### config.mk
export PLATFORM = ihp-sg13g2
export DESIGN_NAME = cache_controller_nway
export DESIGN_NICKNAME = d
export VERILOG_FILES = /design/src/rtl/cache_pkg.sv /design/src/rtl/victim_select.sv /design/src/rtl/cache_controller_nway.sv
export SDC_FILE = /design/constraint.sdc
export NUM_CORES = 1
export LEC_CHECK = 0
export ABC_CLOCK_PERIOD_IN_PS = 1200
export BUFFER_PORTS_ARGS = -buffer_cell sg13g2_buf_2
export CAP_MARGIN = 20
export CORE_AREA = 25 25 88 91
export CTS_CLUSTER_SIZE = 5
export DETAILED_ROUTE_END_ITERATION = 7
export DIE_AREA = 0 0 113 116
export SLEW_MARGIN = 20
export SYNTH_ARGS = -nofsm -noshare
export SYNTH_HDL_FRONTEND = slang
export SYNTH_HIERARCHICAL = 1
export SYNTH_SLANG_ARGS = --single-unit
### constraint.sdc
create_clock -name clk -period 1.2 [get_ports clk]
set_input_delay 0.12 -clock clk [delete_from_list [all_inputs] [get_ports clk]]
set_output_delay 0.12 -clock clk [all_outputs]
set_load 0.03 [all_outputs]
### src/rtl/cache_pkg.sv
// Shared definitions for the n-way cache controller: line-state codes,
// CPU request codes and the controller FSM state type.
package cache_pkg;

  // Line-state codes; anything at or above ST_INVALID is an invalid line.
  localparam logic [2:0] ST_UC      = 3'b000;
  localparam logic [2:0] ST_UD      = 3'b001;
  localparam logic [2:0] ST_SC      = 3'b010;
  localparam logic [2:0] ST_SD      = 3'b011;
  localparam logic [2:0] ST_INVALID = 3'b100;

  // CPU request codes; the remaining codes mean no task.
  localparam logic [1:0] REQ_READ  = 2'b00;
  localparam logic [1:0] REQ_WRITE = 2'b01;

  typedef enum logic [2:0] {
    StIdle,
    StLookup,
    StWriteback,
    StAllocate,
    StUpgrade
  } ctrl_state_e;

  function automatic logic line_valid(input logic [2:0] code);
    return code < ST_INVALID;
  endfunction

  function automatic logic line_dirty(input logic [2:0] code);
    return (code == ST_UD) || (code == ST_SD);
  endfunction

endpackage

### src/rtl/victim_select.sv
// Replacement victim choice: lowest-index invalid way wins, otherwise the
// round-robin pointer way, which then advances.
module victim_select #(
  parameter int NUM_WAYS = 4,
  localparam int WAY_W = $clog2(NUM_WAYS)
) (
  input  logic                clk,
  input  logic                reset,
  input  logic [NUM_WAYS-1:0] way_invalid,
  input  logic                advance,
  output logic [WAY_W-1:0]    victim
);

  logic [WAY_W-1:0] ptr_q, ptr_d;
  logic             any_invalid;

  // Priority pick of the first invalid way, falling back to the pointer.
  always_comb begin
    any_invalid = 1'b0;
    victim      = ptr_q;
    for (int i = NUM_WAYS - 1; i >= 0; i--) begin
      if (way_invalid[i]) begin
        any_invalid = 1'b1;
        victim      = WAY_W'(i);
      end
    end
  end

  // Pointer moves only when it actually supplied the victim.
  always_comb begin
    ptr_d = ptr_q;
    if (advance && !any_invalid) begin
      ptr_d = (ptr_q == WAY_W'(NUM_WAYS - 1)) ? '0 : ptr_q + 1'b1;
    end
  end

  // Round-robin pointer register.
  always_ff @(posedge clk) begin
    if (reset) ptr_q <= '0;
    else       ptr_q <= ptr_d;
  end

endmodule

### src/rtl/cache_controller_nway.sv
// N-way set-associative cache controller: hit lookup, dirty writeback,
// allocation from the interconnect and shared-to-unique upgrade over ACE.
module cache_controller_nway
  import cache_pkg::*;
#(
  parameter int WIDTH_STATE = 3,
  parameter int NUM_WAYS = 4,
  localparam int WAY_W = $clog2(NUM_WAYS)
) (
  input  logic                            clk,
  input  logic                            reset,
  input  logic [1:0]                      cpu_request,
  output logic                            cache_ready,
  output logic                            cache_complete,
  input  logic [NUM_WAYS-1:0]             way_hit,
  input  logic [NUM_WAYS*WIDTH_STATE-1:0] way_state,
  input  logic                            ace_ready,
  input  logic                            ace_resp_shared,
  output logic                            read_req,
  output logic                            write_req,
  output logic                            invalid_req,
  output logic                            write_from_cpu,
  output logic                            write_from_interconnect,
  output logic [WAY_W-1:0]                sel_way,
  output logic                            state_we,
  output logic [WIDTH_STATE-1:0]          new_state
);

  ctrl_state_e      state_q, state_d;
  logic             op_write_q, op_write_d;
  logic [WAY_W-1:0] way_q, way_d;

  logic [NUM_WAYS-1:0] way_inv, way_eff_hit;
  logic                hit;
  logic [WAY_W-1:0]    hit_way, victim;
  logic [2:0]          hit_code, victim_code;
  logic                hit_owned, lookup_miss;

  // Per-way hit qualification and lowest-index hit selection.
  always_comb begin
    way_inv     = '0;
    way_eff_hit = '0;
    hit         = 1'b0;
    hit_way     = '0;
    hit_code    = ST_INVALID;
    for (int i = 0; i < NUM_WAYS; i++) begin
      way_inv[i]     = !line_valid(3'(way_state[i*WIDTH_STATE +: WIDTH_STATE]));
      way_eff_hit[i] = way_hit[i] && !way_inv[i];
    end
    for (int i = NUM_WAYS - 1; i >= 0; i--) begin
      if (way_eff_hit[i]) begin
        hit      = 1'b1;
        hit_way  = WAY_W'(i);
        hit_code = 3'(way_state[i*WIDTH_STATE +: WIDTH_STATE]);
      end
    end
  end

  assign victim_code = 3'(way_state[int'(victim)*WIDTH_STATE +: WIDTH_STATE]);
  // Unique ownership lets a write hit complete without an upgrade.
  assign hit_owned   = (hit_code == ST_UC) || (hit_code == ST_UD);
  assign lookup_miss = (state_q == StLookup) && !hit;

  victim_select #(
    .NUM_WAYS(NUM_WAYS)
  ) u_victim_select (
    .clk        (clk),
    .reset      (reset),
    .way_invalid(way_inv),
    .advance    (lookup_miss),
    .victim     (victim)
  );

  // State, latched operation and target way registers.
  always_ff @(posedge clk) begin
    if (reset) begin
      state_q    <= StIdle;
      op_write_q <= 1'b0;
      way_q      <= '0;
    end else begin
      state_q    <= state_d;
      op_write_q <= op_write_d;
      way_q      <= way_d;
    end
  end

  // Next-state logic.
  always_comb begin
    state_d    = state_q;
    op_write_d = op_write_q;
    way_d      = way_q;
    unique case (state_q)
      StIdle: begin
        if (cpu_request == REQ_READ || cpu_request == REQ_WRITE) begin
          op_write_d = (cpu_request == REQ_WRITE);
          state_d    = StLookup;
        end
      end
      StLookup: begin
        if (hit) begin
          if (!op_write_q || hit_owned) begin
            state_d = StIdle;
          end else begin
            way_d   = hit_way;
            state_d = StUpgrade;
          end
        end else begin
          way_d   = victim;
          state_d = line_dirty(victim_code) ? StWriteback : StAllocate;
        end
      end
      StWriteback: if (ace_ready) state_d = StAllocate;
      StAllocate:  if (ace_ready) state_d = StLookup;
      StUpgrade:   if (ace_ready) state_d = StIdle;
      default:     state_d = StIdle;
    endcase
  end

  // Outputs; reset forces the idle view even before the edge lands.
  always_comb begin
    cache_ready             = 1'b0;
    cache_complete          = 1'b0;
    read_req                = 1'b0;
    write_req               = 1'b0;
    invalid_req             = 1'b0;
    write_from_cpu          = 1'b0;
    write_from_interconnect = 1'b0;
    sel_way                 = '0;
    state_we                = 1'b0;
    new_state               = '0;
    if (reset) begin
      cache_ready = 1'b1;
    end else begin
      unique case (state_q)
        StIdle: cache_ready = 1'b1;
        StLookup: begin
          sel_way = hit ? hit_way : victim;
          if (hit && !op_write_q) begin
            cache_complete = 1'b1;
            cache_ready    = 1'b1;
          end else if (hit && hit_owned) begin
            write_from_cpu = 1'b1;
            state_we       = 1'b1;
            new_state      = WIDTH_STATE'(ST_UD);
            cache_complete = 1'b1;
          end
        end
        StWriteback: begin
          write_req = 1'b1;
          sel_way   = way_q;
          if (ace_ready) begin
            state_we  = 1'b1;
            new_state = WIDTH_STATE'(ST_INVALID);
          end
        end
        StAllocate: begin
          read_req = 1'b1;
          sel_way  = way_q;
          if (ace_ready) begin
            write_from_interconnect = 1'b1;
            state_we                = 1'b1;
            new_state = ace_resp_shared ? WIDTH_STATE'(ST_SC) : WIDTH_STATE'(ST_UC);
          end
        end
        StUpgrade: begin
          invalid_req = 1'b1;
          sel_way     = way_q;
          if (ace_ready) begin
            write_from_cpu = 1'b1;
            state_we       = 1'b1;
            new_state      = WIDTH_STATE'(ST_UD);
            cache_complete = 1'b1;
          end
        end
        default: cache_ready = 1'b0;
      endcase
    end
  end

endmodule

==> impl_metrics.tcl, run 1 <==
set metrics [dict create \
    tightest_slew_ps 183 \
    die_h_um 116 \
    min_period_over_period_pct 101 \
    via_per_inst 5.34 \
    synth.distinct_cells 25 \
    dieWidth_um 113 \
    dpl.hpwl_um 3200 \
    hold_depth 3 \
    power.leakage_uw 0.130 \
    power_uw 666 \
    ir_drop_mv 5.06 \
    grt_pass1_wl_um 5880 \
    wl_per_cell_um 23.3 \
    r2r-start "u_victim_select/ptr_q[0]" \
    initial_core_util_pct 35.7 \
    clk_pin_slew_ps 50 \
    worstHoldEndpoint "op_write_q" \
    yosysWarnings 4 \
    die_area_um2 13100 \
    final_max_slew_viol_count 0 \
    dp_worst_setup_slack_ps 25.8 \
    syn_area_um2 1430 \
    fp.coreArea_um2 4010 \
    grtUsagemetal3_pct 6.75 \
    timing.hold.ws_ps 132 \
    fin_area_um2 1990 \
    nNetsFinal 192 \
    grt_pass1_vias 958 \
    worst-path-buf-inv 1 \
    antenna_left 0 \
    rsz0062_at_grt "true" \
    clock.fmax_mhz 824 \
    drc 0 \
    crit_chain "o21ai_1, a21oi_2, o21ai_1, a221oi_1, o21ai_1, a21oi_1, buf_2" \
    placed_area_um2 1840 \
    metal4_usage_pct 0 \
    cpMaxStageDelayCell "dfrbpq_2" \
    r2r_cells 7 \
    io_buffer_count 34 \
    first_pass_iters 4 \
    cts_sinks 8 \
    violations "negative setup slack" \
    clockBufferDepth 2 \
    drv_fanout 0 \
    synth_cells 113 \
    worstHoldStart "cpu_request[0]" \
    worstPathArrival_ps 1090 \
    drive_above_1_share_pct 32.7 \
    diodes 0 \
    fin_skew_ps 5.24 \
    cp_slowest_stage_delay_ps 190 \
    syn_to_final_growth_pct 39.1 \
    routed_wl_um 3920 \
    startpoint_type "register" \
    ff2ff_setup_slack_ps 130 \
    place_congestion 0.548 \
    grtUsageTotal_pct 4.05 \
    grt-ovfl-total 0 \
    critPathRequiredTime_ps 1080 \
    multi_input_area_um2 1010 \
    grt_max_degree 8 \
    pwr_density_cell_nw_per_um2 334 \
    status "complete, but fails checks" \
    clk_latency_ps 160 \
    crit_family "compound AO/OA/AOI/OAI gates" \
    ys_ff_latch 8 \
    grt_antenna_before_repair 0 \
    fillers 270 \
    via_count 897 \
    regArea_um2 396 \
    rows 17 \
    busiest_layer "Metal2" \
    yosysSeqAreaShare_pct 27.3 \
    grtUsagemetal2_pct 9.70 \
    setup_ws_ps -13.1 \
    min_period_ps 1210 \
    cp_max_fo 2 \
    maxCapViolations 0 \
    crit_top_cell "o21ai_1" \
    critPathCaptureType "output port" \
    path_class "reg2out" \
    numCtsBuffers 3 \
    io_pins 35 \
    tap_cells 0 \
    cts_root_buf "buf_2" \
    slew_headroom_pct 92.7 \
    syn_avg_cell_area_um2 12.7 \
    hold_path.class "in2reg" \
    setup_violations 1 \
    final_hold_viol_count 0 \
    drtIter0Drc 95 \
    r2r-end "state_q[0]" \
    htreeDepth 1 \
    cts_tree "built" \
]
[registers in the layout, summed over array words and instances, names as in the netlist]
name and count:
u_victim_select/ptr_q 2, op_write_q 1, state_q 3, way_q 2
[cells in the mapped netlist]
cell type,n,area [um^2]
a21o_1,1,12.7
inv_1,8,43.5
nand3b_1,4,50.8
tiehi,2,14.5
and3_1,1,12.7
dfrbpq_1,8,392
nor4_2,2,43.5
buf_2,1,9.07
nand2_1,7,50.8
or2_1,1,9.07
a22oi_1,1,10.8
nand2b_1,9,81.6
mux2_1,4,72.6
o21ai_1,7,63.5
nor3_1,4,36.3
nand3_1,4,36.3
buf_1,3,21.8
nor2b_2,4,50.8
mux4_1,1,38.1
nor2b_1,7,63.5
a21oi_1,9,81.6
a221oi_1,4,58.1
nor2_1,9,65.3
nor4_1,3,32.7
and2_1,9,81.6
[layer usage]
layer	routed length (um)	share of wire, %
Metal2	2010	51
Metal5	0	0
Metal4	45	1.1
Metal3	1860	47
[power breakdown]
part           switching, uW  internal (uW)
clock network           60.9           49.5
registers               8.44            372
logic                   91.2           84.1
[layout by cell type (no fill, tap or decap), drive strengths merged, types with 5 or more instances in the layout]
master / instances
and2: 9
nor2b: 11
nor2: 9
nand2b: 9
tiehi: 8
buf: 53
a21oi: 9
nor4: 5
o21ai: 7
nand2: 7
dfrbpq: 8
inv: 8
[per-stage QoR]
| step | util, % | cells | setup TNS, ps |
|---|---|---|---|
| floorplan | - | 119 | 0 |
| global placement | 45.8 | 158 | 0 |
| detailed placement | 45.8 | 158 | 0 |
| CTS | 48.1 | 165 | -20.1 |
| global route | 49.7 | 168 | -307 |
| finish | 49.7 | 168 | -13.1 |
[logic make-up after synthesis]
kind of cell | after synthesis | synth area share, %
AOI/OAI and AO/OA | 22 | 15.8
buffers and inverters | 12 | 5.19
other | 2 | 1.01
muxes | 5 | 7.72
DFF | 8 | 27.3
and+or+nand+nor | 64 | 42.9
[worst max-delay path by stage]
stage | startpoint | endpoint | slack (ps) | cells past startpoint
2_1_floorplan | way_hit[3] | new_state[0] | 10 | 6
3_5_place_dp | way_state[11] | cache_complete | 30 | 8
4_1_cts | u_victim_select/ptr_q[0] | sel_way[0] | -20 | 7
3_3_place_gp | way_state[8] | sel_way[0] | 70 | 9
5_1_grt | u_victim_select/ptr_q[0] | sel_way[0] | -140 | 7
6_report | u_victim_select/ptr_q[0] | sel_way[0] | -10 | 7
[area by class of cell]
| cell class | count | area share (%) |
|---|---|---|
| Multi-Input combinational cell | 91 | 50.6 |
| Timing Repair Buffer | 50 | 23.1 |
| Tie cell | 8 | 2.91 |
| Clock buffer | 3 | 1.36 |
| Sequential cell | 8 | 19.8 |
| Inverter | 8 | 2.18 |
[worst reg2reg max path, stage by stage, from the launching register on]
cell	delay [ps]
dfrbpq_2	190
o21ai_1	110
a21oi_2	90
buf_1	90
mux4_1	200
nand3_1	90
a22oi_1	100
and2_1	100
[repair_timing]
item,4_1_cts,5_1_grt
endpoints found under the hold margin,0,0
hold buffers,0,0
resized for setup,7,8
setup endpoints to repair,3,7
pin swaps,6,7
setup buffers,4,5
Power figures use the tool's default switching activity.
==> run 2, diff against run 1 <==
Settings changed: PLACE_DENSITY set to 0.58, SYNTH_HIERARCHICAL 1 to not set.
==> run 2 against run 1 <==
The flow now finishes without violations. Wire length down 3.2%. Clock power about the same. Combinational power up 21%. Via count up 2.0%. Maximum frequency up 5.1%. Count of clock-buffer cells in the layout unchanged. Flip-flop and latch count unchanged. Die area unchanged. Clock skew down 2.3 ps. Final area unchanged. Setup slack better by 59 ps. Critical path type unchanged.
==> impl_metrics.tcl, run 2 <==
set metrics [dict create \
    synth_top_cell_area_share_pct 27.9 \
    min_period_ps 1150 \
    setup_ws_ps 45.6 \
    critPathRequiredTime_ps 1080 \
    io_pins 35 \
    synth_compound_area_share_pct 17.7 \
    via_per_inst 5.29 \
    syn_area_um2 1410 \
    dieWidth_um 113 \
    clk_pin_slew_ps 50 \
    highest_layer "Metal4" \
    nNetsFinal 197 \
    io_buffer_count 34 \
    numCtsBuffers 3 \
    cpMaxStageDelayCell "dfrbpq_2" \
    die_h_um 116 \
    synthXorXnorAreaFrac_pct 2.06 \
    dpl.hpwl_um 3160 \
    cp_slowest_stage_delay_ps 190 \
    synth_area_leader_cell "dfrbpq_1" \
    hold_path.class "in2reg" \
    synth.distinct_cells 28 \
    yosysSeqAreaShare_pct 27.9 \
    multi_input_area_um2 992 \
    final_common_cell "buf_2" \
    grtUsageTotal_pct 4.09 \
    fin_util_pct 49.7 \
    clock.fmax_mhz 866 \
    top_register "state_q" \
    yosysWarnings 1 \
    critPathCaptureType "output port" \
    largest_reg_flops 3 \
    rows 17 \
    grt_pass1_vias 935 \
    synthFlopType "dfrbpq_1" \
    layout_common_cells "buf_2 (38), buf_1 (14), nor2_1 (10)" \
    final_hold_viol_count 0 \
    maxCapViolations 0 \
    regArea_um2 401 \
    final_max_slew_viol_count 0 \
    synthSimpleGateAreaFrac_pct 44.6 \
    tap_cells 0 \
    drv_fanout 0 \
    dr_wl_metal3_um 1470 \
    fillers 269 \
    fin_area_um2 1990 \
    cp_max_fo 8 \
    routed_wl_um 3790 \
    antenna_left 0 \
    htreeDepth 1 \
    cts_sinks 8 \
    initial_core_util_pct 35.1 \
    synth.area.top_cells "dfrbpq_1 (28%), nor2_1 (5.7%), nor2b_2 (5.4%)" \
    ys_ff_latch 8 \
    diodes 0 \
    grt-ovfl-total 0 \
    power.leakage_uw 0.131 \
    cts_root_buf "buf_2" \
    clockBufferDepth 2 \
    synth_cells 114 \
    ir_drop_mv 3.51 \
    syn_avg_cell_area_um2 12.3 \
    crit_chain "buf_4, nor2_1, nand2_2, o21ai_1, nand2_1, a21oi_1, buf_2" \
    drive_above_1_share_pct 37.0 \
    first_pass_iters 4 \
    die_area_um2 13100 \
    tightest_slew_ps 298 \
    synth_comb_area_leader "simple AND/OR/NAND/NOR gates" \
    grt_max_degree 9 \
    clk_latency_ps 160 \
    drtIter0Drc 52 \
    syn_to_final_growth_pct 41.8 \
    setup_violations 0 \
    grt_pass1_wl_um 5940 \
    via_count 915 \
    wl_per_cell_um 21.9 \
    yosys-mux-area-fraction_pct 2.58 \
    grt_antenna_before_repair 0 \
    reg.largest.list "state_q x3, u_victim_select.ptr_q x2, way_q x2" \
    worstPathArrival_ps 1030 \
    path_class "reg2out" \
    placed_area_um2 1810 \
    synth_most_common_cell "nor2_1" \
    slew_headroom_pct 88.1 \
    startpoint_type "register" \
    dp_worst_setup_slack_ps 55.2 \
    metal2Wirelength_um 2270 \
    hold_buffers 0 \
    dr_wl_metal4_um 45 \
    min_period_over_period_pct 96.2 \
    drc 0 \
    place_congestion 0.515 \
    pwr_density_cell_nw_per_um2 354 \
    rsz0062_at_grt "true" \
    fp.coreArea_um2 4010 \
    fin_skew_ps 2.92 \
    cts_tree "built" \
    status "completed" \
]
-- run 2: worst max-delay path: cells and delay by family, from the launching register on --
family	cells	cell delay, ps
AOI/OAI and AO/OA	2	170
and+or+nand+nor	3	290
DFF	1	190
buffers and inverters	2	230
-- run 2: layer usage --
metal,up-vias,global-route usage (%)
Metal2,385,10.4
Metal3,20,6.30
Metal5,-,0
Metal4,0,0
Metal1,510,-
-- run 2: per-stage QoR --
stage	total power, uW	hold WS, ps	instances	setup TNS (ps)
finish	705	130	173	0
global route	744	127	173	-209
CTS	683	132	164	0
detailed placement	571	304	158	0
global placement	569	295	158	0
floorplan	499	226	121	0
-- run 2: path summary, 6_finish.rpt --
path / startpoint / to / slack, ps / depth (start not counted)
worst min register to register: op_write_q / op_write_q / 350 / 2
worst min-delay path: cpu_request[0] / op_write_q / 130 / 3
worst max-delay path: state_q[0] / state_we / 50 / 7
worst max register to register: state_q[0] / way_q[0] / 70 / 7
-- run 2: cells by family after synthesis --
group,Yosys count
simple gates,66
flops,8
mux,2
buf+inv,11
other cells,1
xor+xnor,2
compound gates,24
-- run 2: report_power, final --
part           switching (uW)  internal (uW)
Combinational             108            104
Clock                    60.8           49.5
Sequential               7.10            376
-- run 2: layout make-up --
type / count / share of cell area, %
clock buffers: 3 / 1.36
inverters: 8 / 2.18
multi-input cells: 94 / 49.8
flip-flops and latches: 8 / 20.1
tie cells: 8 / 2.91
repair buffers: 52 / 23.7
-- run 2: repair_timing --
item                       CTS  global route
pin swaps                    1            10
setup buffers                3             9
setup endpoints to repair    4            10
resized for setup            1            16
gates cloned                 0             0
==> run 3, diff against run 2 <==
Settings changed: CELL_PAD_IN_SITES_DETAIL_PLACEMENT set to 1, CELL_PAD_IN_SITES_GLOBAL_PLACEMENT set to 1, CORE_AREA 25 25 88 91 to not set, CORE_MARGIN set to 25, CORE_UTILIZATION set to 36, DIE_AREA 0 0 113 116 to not set, PLACE_DENSITY 0.58 to 0.77.
==> run 3 against run 2 <==
Sequential share of layout area grew 0.37 points. Wire length grew 8.7%. Clock power is essentially flat. Critical path depth shrank 1. Flip-flop and latch count is the same. Combinational power shrank 5%. First-iteration DRC count shrank 48%. Global-route usage grew 0.47 points. Utilization grew 2.3 points. Power shrank 1.1%. Maximum frequency shrank 2.9%. Non-clock buffer count shrank 5. Critical path type unchanged.
==> impl_metrics.tcl, run 3 (same netlist as run 2, synthesis figures left out) <==
set metrics [dict create \
    status "completed" \
    setup_violations 0 \
    layout_common_cells "buf_2 (37), buf_1 (11), nor2_1 (10)" \
    fillers 304 \
    cts_sinks 8 \
    io_pins 35 \
    grt-ovfl-total 0 \
    critPathRequiredTime_ps 1080 \
    io_buffer_count 34 \
    critPathCaptureType "output port" \
    clk_latency_ps 160 \
    ff2ff_setup_slack_ps 70 \
    min_period_over_period_pct 99.0 \
    final_common_cell "buf_2" \
    cts_tree "built" \
    startpoint_type "register" \
    r2r-start "state_q[0]" \
    clk_pin_slew_ps 50 \
    clockBufferDepth 2 \
    grt_pass1_vias 914 \
    grt_max_degree 9 \
    via_count 902 \
    placed_area_um2 1810 \
    path_class "reg2out" \
    die_area_um2 12700 \
    wl_per_cell_um 24.5 \
    power.leakage_uw 0.101 \
    initial_core_util_pct 37.5 \
    reg.largest.list "state_q x3, u_victim_select.ptr_q x2, way_q x2" \
    cp-startpoint "state_q[0]" \
    largest_reg_flops 3 \
    htreeDepth 1 \
    dpl.hpwl_um 3490 \
    slew_headroom_pct 88.5 \
    fin_skew_ps 2.17 \
    place_congestion 0.529 \
    timing.hold.ws_ps 128 \
    top_register "state_q" \
    fin_util_pct 52.0 \
    final_max_slew_viol_count 0 \
    worstHoldStart "cpu_request[0]" \
    cp_max_fo 3 \
    maxCapViolations 0 \
    clock.fmax_mhz 841 \
    dp_worst_setup_slack_ps 54.8 \
    final_hold_viol_count 0 \
    worstPathArrival_ps 1070 \
    numCtsBuffers 3 \
    ir_drop_mv 2.49 \
    setup_ws_ps 11.5 \
    cts_root_buf "buf_2" \
    dr_wl_metal3_um 1640 \
    first_pass_iters 4 \
    grt_antenna_before_repair 0 \
    multi_input_area_um2 985 \
    routed_wl_um 4120 \
    drive_above_1_share_pct 35.1 \
    drv_fanout 0 \
    dr_wl_metal4_um 10 \
    tap_cells 0 \
    drtIter0Drc 27 \
    grt_pass1_wl_um 6200 \
    via_per_inst 5.37 \
    die_h_um 112 \
    drc 0 \
    hold_path.class "in2reg" \
    fin_area_um2 1950 \
    hold_buffers 0 \
    fp.coreArea_um2 3740 \
    diodes 0 \
    rows 16 \
    grtUsageTotal_pct 4.55 \
    metal2Wirelength_um 2470 \
    syn_to_final_growth_pct 38.6 \
    tightest_slew_ps 287 \
    pwr_density_cell_nw_per_um2 358 \
    antenna_left 0 \
    min_period_ps 1190 \
    tns_ps 0 \
    rsz0062_at_grt "true" \
    regArea_um2 399 \
    dieWidth_um 112 \
    nNetsFinal 192 \
]
-- run 3: power breakdown --
group / internal (uW) / switching [uW] / total, uW
clock network: 49.6 / 63.7 / 113
logic: 94.7 / 108 / 202
registers: 375 / 6.41 / 382
total: 520 / 178 / 697
-- run 3: path summary, 6_finish.rpt --
| kind | endpoint | cells after the start |
|---|---|---|
| worst max-delay path | cache_complete | 6 |
| worst min-delay path | op_write_q | 3 |
| worst max register to register | way_q[1] | 7 |
| worst min register to register | op_write_q | 2 |
-- run 3: through the flow --
step / power [uW] / std cells
detailed placement: 572 / 159
global placement: 568 / 159
CTS: 691 / 164
floorplan: 499 / 121
finish: 697 / 168
global route: 737 / 168
-- run 3: critical path, cell delays in order, from the launching register on --
cell,delay (ps)
dfrbpq_2,200
nor2b_2,100
nor2b_2,140
nor2b_1,150
o21ai_1,80
a21oi_1,100
buf_2,140
-- run 3: layout make-up --
type	count	share of cell area (%)
Tie cell	8	2.98
Inverter	8	2.23
Sequential cell	8	20.5
Clock buffer	3	1.40
Multi-Input combinational cell	94	50.6
Timing Repair Buffer	47	22.3
-- run 3: layer usage --
metal,track usage [%],part of all wire (%),vias up
Metal5,0,0,-
Metal4,0,0.24,0
Metal3,6.58,40,2
Metal2,12.3,60,397
Metal1,-,-,503
-- run 3: what timing repair did --
action,4_1_cts,5_1_grt
pin swaps,2,5
setup buffers,2,4
endpoints found under the setup margin,6,7
resized for setup,5,8
